<file path="src/rtl/pwm_duty_calculator.sv">
// Three-phase signed voltage command to PWM on-cycle counts, optional min-max zero-sequence injection.
// One shared multiplier sequenced over the phases; accept to pwm_valid is 5 cycles, one command per 6 cycles.
module pwm_duty_calculator #(
  parameter int INPUT_WIDTH   = 16,
  parameter int DATA_WIDTH    = 16,
  parameter int PERIOD        = 3000,
  parameter int MAX_ON_CYCLES = 2980
) (
  input  logic                        clk,
  input  logic                        reset,
  input  logic                        fault,
  input  logic                        zsi_enable,
  input  logic                        in_valid,
  output logic                        in_ready,
  input  logic [3*INPUT_WIDTH-1:0]    in_data,
  output logic                        pwm_valid,
  output logic [3*DATA_WIDTH-1:0]     pwm_data,
  output logic [2:0]                  saturated
);

  localparam int W     = INPUT_WIDTH;
  localparam int PW    = $clog2(PERIOD + 1);
  localparam int PRODW = W + PW;

  typedef enum logic [2:0] {
    S_IDLE,
    S_OFFSET,
    S_MUL_U,
    S_MUL_V,
    S_MUL_W,
    S_DONE
  } state_t;

  state_t state, state_nxt;

  logic signed [W-1:0]    cmd_u, cmd_v, cmd_w;
  logic                   zsi_q;
  logic        [W:0]      off;
  logic        [W:0]      off_nxt;
  logic signed [W-1:0]    mx, mn;
  logic        [W:0]      mm_sum;

  logic        [W-1:0]    x_sel;
  logic        [W:0]      d;
  logic        [W-1:0]    dc;
  logic                   sat_d;
  logic        [W-1:0]    p;
  logic        [PRODW-1:0] prod;
  logic        [PW-1:0]   c;
  logic        [PW-1:0]   c_cl;
  logic                   sat_m;
  logic [DATA_WIDTH-1:0]  phase_out;
  logic                   phase_sat;

  logic [DATA_WIDTH-1:0]  res_u, res_v;
  logic                   sat_u, sat_v;
  logic                   accept;

  assign in_ready  = (state == S_IDLE) & ~fault & ~reset;
  assign accept    = in_valid & in_ready;
  assign pwm_valid = (state == S_DONE) & ~fault;

  always_ff @(posedge clk or posedge reset) begin
    if (reset) state <= S_IDLE;
    else       state <= state_nxt;
  end

  always_comb begin
    state_nxt = state;
    case (state)
      S_IDLE:   if (accept) state_nxt = S_OFFSET;
      S_OFFSET: state_nxt = S_MUL_U;
      S_MUL_U:  state_nxt = S_MUL_V;
      S_MUL_V:  state_nxt = S_MUL_W;
      S_MUL_W:  state_nxt = S_DONE;
      S_DONE:   state_nxt = S_IDLE;
      default:  state_nxt = S_IDLE;
    endcase
    if (fault) state_nxt = S_IDLE;
  end

  // Zero-sequence offset: floor((max + min) / 2) in W+1 bits.
  always_comb begin
    mx = cmd_u;
    if (cmd_v > mx) mx = cmd_v;
    if (cmd_w > mx) mx = cmd_w;
    mn = cmd_u;
    if (cmd_v < mn) mn = cmd_v;
    if (cmd_w < mn) mn = cmd_w;
    mm_sum  = {mx[W-1], mx} + {mn[W-1], mn};
    off_nxt = zsi_q ? {mm_sum[W], mm_sum[W:1]} : '0;
  end

  // Shared per-phase datapath; the phase is selected by the current state.
  always_comb begin
    case (state)
      S_MUL_U: x_sel = cmd_u;
      S_MUL_V: x_sel = cmd_v;
      default: x_sel = cmd_w;
    endcase
    d     = {x_sel[W-1], x_sel} - off;
    sat_d = 1'b0;
    dc    = d[W-1:0];
    if (d[W] != d[W-1]) begin
      sat_d = 1'b1;
      dc    = d[W] ? {1'b1, {(W-1){1'b0}}} : {1'b0, {(W-1){1'b1}}};
    end
    p     = {~dc[W-1], dc[W-2:0]};
    prod  = PRODW'(p) * PRODW'(PERIOD);
    c     = prod[PRODW-1:W];
    sat_m = 1'b0;
    c_cl  = c;
    if (c > PW'(MAX_ON_CYCLES)) begin
      sat_m = 1'b1;
      c_cl  = PW'(MAX_ON_CYCLES);
    end
    phase_out = DATA_WIDTH'(c_cl);
    phase_sat = sat_d | sat_m;
  end

  always_ff @(posedge clk or posedge reset) begin
    if (reset) begin
      cmd_u     <= '0;
      cmd_v     <= '0;
      cmd_w     <= '0;
      zsi_q     <= 1'b0;
      off       <= '0;
      res_u     <= '0;
      res_v     <= '0;
      sat_u     <= 1'b0;
      sat_v     <= 1'b0;
      pwm_data  <= '0;
      saturated <= '0;
    end else begin
      if (accept) begin
        cmd_u <= in_data[3*W-1:2*W];
        cmd_v <= in_data[2*W-1:W];
        cmd_w <= in_data[W-1:0];
        zsi_q <= zsi_enable;
      end
      if (state == S_OFFSET) off <= off_nxt;
      if (state == S_MUL_U) begin
        res_u <= phase_out;
        sat_u <= phase_sat;
      end
      if (state == S_MUL_V) begin
        res_v <= phase_out;
        sat_v <= phase_sat;
      end
      // Outputs only move on a run that reached the last phase without a fault.
      if (state == S_MUL_W && !fault) begin
        pwm_data  <= {res_u, res_v, phase_out};
        saturated <= {sat_u, sat_v, phase_sat};
      end
    end
  end

endmodule
</file>
<file path="config.mk">
export PLATFORM = ihp-sg13g2
export DESIGN_NAME = pwm_duty_calculator
export DESIGN_NICKNAME = d
export VERILOG_FILES = /design/src/rtl/pwm_duty_calculator.sv
export SDC_FILE = /design/constraint.sdc
export NUM_CORES = 1
export LEC_CHECK = 0
export BUFFER_PORTS_ARGS = -buffer_cell sg13g2_buf_2
export CORE_MARGIN = 20
export CORE_UTILIZATION = 60
export CTS_BUF_LIST = sg13g2_buf_4
export DETAILED_ROUTE_END_ITERATION = 16
export PLACE_DENSITY = 0.87
export SYNTH_ARGS = -nofsm -noshare
export SYNTH_HDL_FRONTEND = slang
export SYNTH_SLANG_ARGS = --single-unit
export TNS_END_PERCENT = 50
</file>
<file path="constraint.sdc">
create_clock -name clk -period 11.01 [get_ports clk]
set_input_delay 0.5505 -clock clk [delete_from_list [all_inputs] [get_ports clk]]
set_output_delay 0.5505 -clock clk [all_outputs]
set_load 0.1 [all_outputs]
</file>
### After elaboration in Yosys (flattened, before gate mapping)

Cells that the tools add are included.

| storage, ports and cells | value |
|---|---|
| output and inout bits | 53 |
| input bits | 53 |
| register bits after elaboration | 134 |
| logic and storage cells | 52 |

| cells by class | value |
|---|---|
| muxes and demuxes | 14 |
| $lt $le $gt $ge | 5 |
| bitwise gates (word level) | 8 |
| reductions and logical operators | 3 |
| $add $sub $neg | 2 |
| equality and inequality tests | 7 |
| multipliers | 1 |

Operators with widths:

| operator | number |
|---|---|
| 2-to-1 mux 16 bit | 6 |
| greater-than comparator 16 bit | 2 |
| < comparator 16 bit | 2 |
| case mux 16 bit (2 select lines) | 1 |
| multiplier 16 x 9 -> 25 bit, second input constant | 1 |
| adder 16 x 16 -> 17 bit | 1 |
| 2-to-1 mux 17 bit | 1 |
| subtractor 17 bit | 1 |
| case mux 3 bit (5 select lines) | 1 |
| greater-than comparator 12 bit, second input constant | 1 |
| 2-to-1 mux 12 bit | 1 |
| equality test 3 x 2 -> 1 bit, second input constant | 2 |
| equality test 3 bit, second input constant | 2 |
| 2-to-1 mux 3 bit | 2 |
| bitwise AND 1 bit | 4 |
| equality test 3 x 1 -> 1 bit, second input constant | 1 |
| zero test 3 bit | 1 |
| inequality test 3 bit, second input constant | 1 |
| inverter 1 bit | 3 |
| 2-to-1 mux 1 bit | 2 |
| logical AND 1 bit | 1 |
| zero test 1 bit | 1 |
| inequality test 1 bit | 1 |
| bitwise OR 1 bit | 1 |

### Longest topological paths before layout

Gate-level depths: netlist of run 1.

| logic depth | value |
|---|---|
| depth in word-level cells | 10 |
| mapped depth | 41 |
| depth with buffers taken out | 25 |

### Worst setup path before layout of run 1

OpenSTA, ideal clock, no wires.

| timing path | value |
|---|---|
| kind | reg-to-reg |
| start | register state[1] |
| end | register pwm_data[0] |
| clock period less this slack | 4.581 ns |
| library setup time | 0.126 ns |
| arrival | 4.455 ns |
| slack | 6.429 ns |
| cell stages (with the launch flop) | 38 |
| required time | 10.884 ns |
| path buffers | 12 |
| cells stage by stage | dfrbpq_1 buf_16 nor2b_2 buf_8 mux2_1 buf_4 a221oi_1 buf_4 o21ai_1 buf_4 o21ai_1 buf_2 nand3_1 buf_2 a221oi_1 buf_4 buf_4 a21o_1 (+2 left out) a21oi_1 or3_1 a221oi_1 buf_1 a221oi_1 o21ai_1 nand3_1 nand2b_1 xor2_1 xnor2_1 nand2b_1 nor2_1 a221oi_1 mux2_1 nor2_1 nor4_2 a21oi_2 mux2_1 |

| on the way | value |
|---|---|
| longest elaborated chain between the ends | 9 |
| elaborated cells on any way between the ends | 13 |
| those cells by class | add/sub (1); mul (1); order compare (1); eq/ne (4); mux (4); bitwise (1); reduce/logical (1) |

RTL lines:

| item | RTL line | text |
|---|---|---|
| start, declared | 34 | `state_t state, state_nxt;` |
| start signal, assigned | 65 | `else state <= state_nxt;` |
| equality test 3 x 2 -> 1 bit | 96 | `case (state)` |
| case mux 16 bit (2 select lines) | 96 |  |
| subtractor 17 bit | 101 | `d = {x_sel[W-1], x_sel} - off;` |
| 2-to-1 mux 16 bit / inequality test 1 bit (equally long branches) | 106, 104 |  |
| 2-to-1 mux 16 bit | 104 | `if (d[W] != d[W-1]) begin` |
| inverter 1 bit | 108 | `p = {~dc[W-1], dc[W-2:0]};` |
| multiplier 16 x 9 -> 25 bit | 109 | `prod = PRODW'(p) * PRODW'(PERIOD);` |
| greater-than comparator 12 bit | 113 | `if (c > PW'(MAX_ON_CYCLES)) begin` |
| 2-to-1 mux 12 bit | 113 |  |
| end signal, assigned | 152 | `pwm_data <= {res_u, res_v, phase_out};` |
| end, declared | 17 | `output logic [3*DATA_WIDTH-1:0] pwm_data,` |

Several ways; a longest one is shown, not always the timed one.
A chain may end at the register's enable or synchronous reset.

### Worst setup path after layout of run 1

| timing path | value |
|---|---|
| start | register state[1] |
| end | register saturated[0] |

| on the way | value |
|---|---|
| longest elaborated chain between the ends | 10 |
| elaborated cells on any way between the ends | 15 |
| those cells by class | add/sub (1); mul (1); order compare (1); eq/ne (4); mux (5); bitwise (2); reduce/logical (1) |

RTL lines:

| item | RTL line | text |
|---|---|---|
| equality test 3 x 2 -> 1 bit | 96 |  |
| case mux 16 bit (2 select lines) | 96 |  |
| subtractor 17 bit | 101 |  |
| 2-to-1 mux 16 bit / inequality test 1 bit (equally long branches) | 106, 104 |  |
| 2-to-1 mux 16 bit | 104 |  |
| inverter 1 bit | 108 |  |
| multiplier 16 x 9 -> 25 bit | 109 |  |
| greater-than comparator 12 bit | 113 |  |
| 2-to-1 mux 1 bit | 113 |  |
| bitwise OR 1 bit | 118 | `phase_sat = sat_d \| sat_m;` |
| end signal, assigned | 153 | `saturated <= {sat_u, sat_v, phase_sat};` |
| end, declared | 18 | `output logic [2:0] saturated` |

Several ways; a longest one is shown, not always the timed one.

==> metrics, run 1 <==
most frequent CP cell=o21ai_1; top routing layer used=Metal5; CTS tree=built; Rows=60; synth cell count leaders=buf_1, nand2_1, o21ai_1; Metal4 wire len=8.33 mm; H-tree levels=5; CTS Buf Count=49; Setup Buffers After CTS=0; Core Region=52400 um2; Mapped Cells=2638; design area=31800 um2; Slew Limit Fails=0; skew final=0.0230 ns; global-route wire length before repair=115 mm; io pins=106; most common cell in the netlist=buf_1; Synth warnings=1; Highest Clock Rate=156 MHz; post-route ant nets=0; Clock Path Buffers=3; max-fanout violation count=1; multi-input combinational cell area=22000 um2; RSZ-0062 raised after global routing=no; Slew headroom=77.2%; 1st-pass router iterations=5; CP Data Arrival Time=6.66 ns; critical path fanouts, max=8; Starting DRT DRC Count=1679; initial antenna violation count=0; max-cap viol count=0; Reg clk slew, reported paths=0.04 ns; # fillers=2811; main area contributors after synthesis=dfrbpq_1, mux2_1, o21ai_1; # Taps=0; endpoints failing setup=0; total gr overflow=0; GRT Resource Usage Total=12.7%; DP HPWL=58.9 mm; share of post-route cells with drive strength above 1=6.16%; placed insts=2542; slowest cell delay on critical path=0.43 ns; Metal2 WL=34.3 mm; Worst Hold Class=flop to flop; Metal3 wire len=29.9 mm; # diodes=0; Sink Count=133; ys flop type=dfrbpq_1; Die Wd=271 um; Port Buffers=93; DIE AREA=73500 um2; minimum clock period=6.42 ns; die height=271 um; area occupied by registers=6520 um2; Post-CTS Resized=0; final hold violations=0; routed wire length=72.6 mm; CP Launch Type=flop; post-route insts no fill=2596; worst skew pair latency=0.39 ns; Crit Path Category=flop to flop; Via density=7.43; status=complete, but fails checks; Mapped Avg Cell Area=12.1 um2; pin count of the biggest net entering global routing=17; number of global-route vias before repair=17600; crit end category=flop; failing checks=fanout limit; Seq/Total Area, Yosys=20.3%; Post-Route Setup TNS=0 ns; Required @ worst endpoint=11.25 ns; Slew @ Worst Pin=0.573 ns; Slowest cell on crit path=nor4_2; top cell type's share of synthesized area=20.3%; WL per Instance=28.0 um; Syn-to-layout area delta=-0.702%; root buffer cell=buf_4; Initial Util=61.2%; CTS Hold Buffers Added=0; Final Wtd Congestion=0.553; via count=19300; placed cell areas=31100 um2; Post-Syn Area=32000 um2; nets=2646; Netlist cell types=40; DRC viols=0; synthesis-stage register bit count=133; Final period util=58.3%; area leader, netlist=dfrbpq_1
-- per-stage QoR --
stage / hold slack (ns) / setup WS [ns] / utilization [%]
detailed placement: 0.276 / 4.73 / 59.3
global route: 0.264 / 4.02 / 60.7
CTS: 0.284 / 4.70 / 60.7
finish: 0.289 / 4.59 / 60.7
global placement: 0.275 / 4.90 / 59.3
floorplan: 0.262 / 6.43 / -
-- cell families (layout without fill, tap and decap cells) --
logic type | count (synthesis) | in the layout | synth area share, %
AO/OA/AOI/OAI | 654 | 654 | 21.3
AND/OR/NAND/NOR | 1037 | 1037 | 28.6
multiplexers | 187 | 187 | 10.6
XOR/XNOR | 178 | 178 | 8.07
flip-flops | 133 | 133 | 20.3
buffers and inverters | 448 | 395 | 11.1
other | 1 | 12 | 0.0227
-- sequential cells by signal (all words and copies together) (netlist names) --
register	cells
off	16
zsi_q	1
res_v	12
res_u	12
cmd_w	16
state	3
sat_v	1
pwm_data	36
saturated	3
cmd_v	16
cmd_u	16
sat_u	1
-- cells in the final DEF (no fill, tap or decap), types with 67 or more instances in the layout --
cell and instances:
inv_1 81, a21o_1 73, dfrbpq_1 133, nand3_1 92, and2_1 67, nand2b_1 72
nand2_1 267, o21ai_1 250, nor3_1 77, buf_2 93, nor2_1 213, a221oi_1 88
a21oi_1 174, mux2_1 187, buf_1 172, xnor2_1 144
-- critical path: cells and delay by family (launching register included) --
family | cells | cell delay [ns]
multiplexers | 1 | 0.29
AND/OR/NAND/NOR | 11 | 2.05
AO/OA/AOI/OAI | 13 | 3.00
buffers and inverters | 3 | 0.66
flip-flops | 1 | 0.24
-- area by class of cell --
class                      instances  share of cell area (%)
clock buffer                      49                    2.24
clock inverter                     5                  0.0856
tie                               12                   0.274
sequential                       133                    20.5
multi-input combinational       2056                    69.0
inverter                          76                    1.30
timing repair buffer             265                    6.58
-- layer usage --
metal	up-vias	global-route usage, %
Metal1	9087	-
Metal3	1373	18.5
Metal2	8817	32.8
Metal4	12	1.09
Metal5	-	0
-- final timing paths --
kind                                       from                       end  slack, ns  cells past startpoint
hold reg to reg              off[4]$_DFFE_PP0P_        off[4]$_DFFE_PP0P_       0.29                      2
min in group asynchronous                 reset      cmd_u[9]$_DFFE_PP0P_       0.55                      2
setup / recovery           state[1]$_DFFE_PP0P_  saturated[0]$_DFFE_PP0P_       4.59                     28
hold / removal               off[4]$_DFFE_PP0P_        off[4]$_DFFE_PP0P_       0.29                      2
max in group asynchronous                 reset  pwm_data[21]$_DFFE_PP0P_       9.29                      7
setup reg to reg           state[1]$_DFFE_PP0P_  saturated[0]$_DFFE_PP0P_       4.59                     28
Power of run 1 is not shown: default switching activity piles up to over one toggle a cycle in this logic, so the estimate is an artifact.
==> run 2: changes to the inputs <==
==> constraint.sdc (replaced) <==
create_clock -name clk -period 6.2 [get_ports clk]
set_input_delay 0.31 -clock clk [delete_from_list [all_inputs] [get_ports clk]]
set_output_delay 0.31 -clock clk [all_outputs]
set_load 0.1 [all_outputs]
==> run 2 against run 1 <==
  * The run still ends with fanout limit unresolved
  * Core utilization increased by 0.55 points
  * Die area did not move
  * Worst hold slack worse by 0.21 ns
  * Worst setup slack got worse by 4.2 ns
  * Clock skew shrank 0.0034 ns
  * Non-clock buffer count up 28
  * Largest cell class unchanged
==> metrics, run 2 (synthesis gave the netlist of run 1 again) <==
Sink Count=133; root buffer cell=buf_4; worst skew pair latency=0.39 ns; via count=19600; initial antenna violation count=0; Largest register FFs=36; crit end category=flop; Starting DRT DRC Count=1895; max-cap viol count=0; Reg clk slew, reported paths=0.04 ns; Via density=7.47; Post-Route Setup TNS=0 ns; slowest cell delay on critical path=0.31 ns; skew final=0.0196 ns; failing checks=fanout limit; Port Buffers=93; Worst Hold Class=input port to flop; total gr overflow=0; # diodes=0; status=complete, but fails checks; Slew Limit Fails=0; post-route insts no fill=2624; Die Wd=271 um; pin count of the biggest net entering global routing=17; commonest non-fill, non-tap cell in the layout=nand2_1; Highest Clock Rate=171 MHz; placed insts=2549; critical path's top delay family=simple AND/OR/NAND/NOR gates; Slowest cell on crit path=and4_1; critical path fanouts, max=8; DP HPWL=60.1 mm; minimum clock period=5.85 ns; Slew headroom=74.1%; GRT Resource Usage Total=12.9%; most frequent cells in the layout=nand2_1, o21ai_1, nor2_1, buf_1, mux2_1; Core Region=52400 um2; Slew @ Worst Pin=0.649 ns; Rows=60; setup slack after layout=0.352 ns; max-fanout violation count=1; CP Launch Type=flop; endpoints failing setup=0; 1st-pass router iterations=5; Reg with most FFs=pwm_data; CTS Hold Buffers Added=0; Crit Path Category=flop to flop; die height=271 um; DRC viols=0; Final Wtd Congestion=0.562; Final period util=94.3%; global-route wire length before repair=116 mm; Required @ worst endpoint=6.46 ns; H-tree levels=5; io pins=106; # Taps=0; Syn-to-layout area delta=0.193%; post-route ant nets=0; Worst Path Buf+Inv=5; CTS Buf Count=49; CTS tree=built; CP Data Arrival Time=6.11 ns; pre-CTS WS=0.0497 ns; Initial Util=61.2%; number of global-route vias before repair=17900; share of post-route cells with drive strength above 1=6.78%; final hold violations=0; Clock Path Buffers=3; nets=2674; routed wire length=74.4 mm; DIE AREA=73500 um2; WL per Instance=28.4 um
-- run 2: changes by cell type in the layout (fill, tap and decap cells not counted), moves of 2 or more --
cell	delta
buf_1	+17
buf_2	+9
nor2_1	-2
nor2_2	+2
nor4_1	-2
nor4_2	+2
-- run 2: final timing paths --
check / startpoint / endpoint / slack, ns / depth (start not counted)
max in group asynchronous: reset / pwm_data[39]$_DFFE_PP0P_ / 4.89 / 6
min in group asynchronous: reset / cmd_u[12]$_DFFE_PP0P_ / 0.27 / 2
setup / recovery: state[1]$_DFFE_PP0P_ / res_u[3]$_DFFE_PP0P_ / 0.35 / 30
hold / removal: fault / state[2]$_DFFE_PP0P_ / 0.08 / 2
setup reg to reg: state[1]$_DFFE_PP0P_ / res_u[3]$_DFFE_PP0P_ / 0.35 / 30
hold reg to reg: res_v[11]$_DFFE_PP0P_ / res_v[11]$_DFFE_PP0P_ / 0.29 / 2
-- run 2: cell type report --
type	count	area (um2)
tie cells	12	87.1
multi-input cells	2056	22000
clock inverters	5	27.2
fillers	2814	20300
repair buffers	293	2340
flip-flops and latches	133	6520
clock buffers	49	711
inverters	76	414
-- run 2: repair_timing --
item | CTS | global route
endpoints found under the setup margin | 0 | 18
setup buffers | 0 | 21
gates resized for setup | 0 | 7
-- run 2: stage by stage --
step / util, % / hold WS [ns] / instance area (um2)
global placement: 59.4 / 0.275 / 31100
detailed placement: 59.4 / 0.280 / 31100
CTS: 60.8 / 0.0638 / 31900
finish: 61.3 / 0.0820 / 32100
global route: 61.3 / 0.0408 / 32100
floorplan: - / 0.262 / 32100
-- run 2: metal layers --
layer | global-route usage, % | routed length (um) | part of all wire, % | up-vias
Metal4 | 1.32 | 8220 | 11 | 25
Metal5 | 0 | 135 | 0.18 | -
Metal2 | 32.6 | 34900 | 47 | 9045
Metal3 | 19.1 | 31200 | 42 | 1383
Metal1 | - | - | - | 9159
Power of run 2 is left out for the same reason.
==> run 3: changes to the inputs <==
--- a/config.mk
+++ b/config.mk
@@ -7,10 +7,10 @@
 export LEC_CHECK = 0
 export BUFFER_PORTS_ARGS = -buffer_cell sg13g2_buf_2
 export CORE_MARGIN = 20
-export CORE_UTILIZATION = 60
+export CORE_UTILIZATION = 59
 export CTS_BUF_LIST = sg13g2_buf_4
 export DETAILED_ROUTE_END_ITERATION = 16
-export PLACE_DENSITY = 0.87
+export PLACE_DENSITY = 0.89
 export SYNTH_ARGS = -nofsm -noshare
 export SYNTH_HDL_FRONTEND = slang
 export SYNTH_SLANG_ARGS = --single-unit
==> constraint.sdc (replaced) <==
create_clock -name clk -period 4.7 [get_ports clk]
set_input_delay 0.235 -clock clk [delete_from_list [all_inputs] [get_ports clk]]
set_output_delay 0.235 -clock clk [all_outputs]
set_load 0.1 [all_outputs]
==> run 3 against run 2 <==
  * Register-to-register slack lost 0.71 ns
  * Fmax grew 16%
  * Non-clock buffer count grew 353
  * Clock skew shrank 0.0011 ns
  * Die area grew 1.4%
  * First-iteration DRC count grew 15%
  * Critical path depth grew 3
  * Critical path type unchanged
  * Worst hold slack lost 0.049 ns
  * Via count grew 11%
  * Flip-flop and latch count is the same
  * The run ends with fanout limit, setup timing unresolved
  * Core utilization grew 5.8 points
  * Wire length grew 12%
==> metrics, run 3 (synthesis gave the netlist of run 1 again) <==
worst skew pair latency=0.40 ns; DIE AREA=74500 um2; # fillers=2495; Port Buffers=93; DRC viols=0; Initial Util=60.7%; Sink Count=133; design area=35400 um2; Slew headroom=81.1%; total gr overflow=0; Worst Hold Class=input port to flop; Worst Path Buf+Inv=9; pin count of the biggest net entering global routing=17; Slew Limit Fails=0; GRT Resource Usage Total=14.0%; minimum clock period=5.06 ns; grt Metal4 use=2.93%; Crit Path Category=flop to flop; Via density=7.31; WL per Instance=28.1 um; endpoints failing setup=35; status=complete, but fails checks; Largest register FFs=36; H-tree levels=5; Final period util=108%; post-route ant nets=0; Slew @ Worst Pin=0.475 ns; crit end category=flop; Clock Path Buffers=3; max-fanout violation count=1; nets=3027; # Taps=0; Required @ worst endpoint=4.93 ns; slowest cell delay on critical path=0.30 ns; share of post-route cells with drive strength above 1=11.1%; busiest layer in global routing=Metal2; Metal4 wire len=13.3 mm; number of global-route vias before repair=19600; Syn-to-layout area delta=10.7%; Rows=60; commonest non-fill, non-tap cell in the layout=buf_1; skew final=0.0185 ns; Metal2 usage=35.6%; Final Wtd Congestion=0.572; initial antenna violation count=0; Reg with most FFs=pwm_data; routed wire length=83.5 mm; Metal3 wire len=32.4 mm; Slowest cell on crit path=a221oi_1; CTS Buf Count=49; CP Launch Type=flop; failing checks=fanout limit, setup timing; final hold violations=0; die height=273 um; Die Wd=273 um; RSZ-0062 raised after global routing=yes; global-route wire length before repair=128 mm; most frequent cells in the layout=buf_1, nand2_1, o21ai_1, nor2_1, mux2_1; CTS tree=built; Highest Clock Rate=198 MHz; Core Region=52800 um2; critical path's top delay family=compound AO/OA/AOI/OAI gates; 1st-pass router iterations=5; Reg clk slew, reported paths=0.05 ns; setup slack after layout=-0.356 ns; CP Data Arrival Time=5.29 ns; via count=21700; max-cap viol count=0; # diodes=0; io pins=106; Metal3 Use GR=19.6%; placed cell areas=32700 um2; root buffer cell=buf_4; Starting DRT DRC Count=2171; critical path fanouts, max=8; Metal2 WL=37.6 mm; DP HPWL=63.0 mm
## run 3: changes by cell type in the layout (fill, tap and decap cells not counted), sizes merged
cell	delta
buf	+345
dlygate4sd3	+8
## run 3: what timing repair did
item,4_1_cts,5_1_grt
setup buffers,143,32
endpoints found under the hold margin,3,6
cloned,0,0
endpoints found under the setup margin,38,45
hold buffers,2,6
gates resized for setup,67,49
pin swaps,98,78
## run 3: final timing paths
check / start / to / slack, ns / depth (start not counted)
setup / recovery: state[1]$_DFFE_PP0P_ / res_u[2]$_DFFE_PP0P_ / -0.36 / 33
hold / removal: in_data[1] / cmd_w[1]$_DFFE_PP0P_ / 0.03 / 2
setup reg to reg: state[1]$_DFFE_PP0P_ / res_u[2]$_DFFE_PP0P_ / -0.36 / 33
hold reg to reg: res_v[8]$_DFFE_PP0P_ / res_v[8]$_DFFE_PP0P_ / 0.29 / 2
max in group asynchronous: reset / pwm_data[20]$_DFFE_PP0P_ / 3.20 / 7
min in group asynchronous: reset / cmd_u[13]$_DFFE_PP0P_ / 0.19 / 2
## run 3: layout make-up
class	count	area, um2	share of cell area (%)
clock buffer	49	711	2.01
tie	12	87.1	0.246
inverter	76	415	1.17
sequential	133	6520	18.4
clock inverter	5	27.2	0.0768
timing repair buffer	646	5380	15.2
multi-input combinational	2056	22300	62.9
## run 3: worst reg2reg max path, delay by kind of cell, from the launching register on
| kind | cells | stage delay (ns) |
|---|---|---|
| DFF | 1 | 0.19 |
| muxes | 1 | 0.20 |
| buffers and inverters | 9 | 1.04 |
| and+or+nand+nor | 9 | 1.25 |
| AOI/OAI and AO/OA | 13 | 2.02 |
| xor gates and xnor gates | 1 | 0.18 |
## run 3: metrics by stage
stage               util, %  setup TNS (ns)  setup slack [ns]  std cells  hold WS (ns)
floorplan                 -               0             0.119       2649         0.262
global placement       62.0           -1.76            -0.105       2748         0.272
detailed placement     62.0          -10.15            -0.412       2748         0.281
CTS                    66.2         -0.0155           -0.0130       2945       0.00117
global route           67.1          -15.86            -0.578       2977      0.000124
finish                 67.1           -6.49            -0.356       2977        0.0326
## run 3: layer usage
| metal | vias up | share of wire, % |
|---|---|---|
| Metal1 | 9865 | - |
| Metal4 | 60 | 16 |
| Metal3 | 2034 | 39 |
| Metal5 | - | 0.32 |
| Metal2 | 9790 | 45 |
Power of run 3 is left out for the same reason.
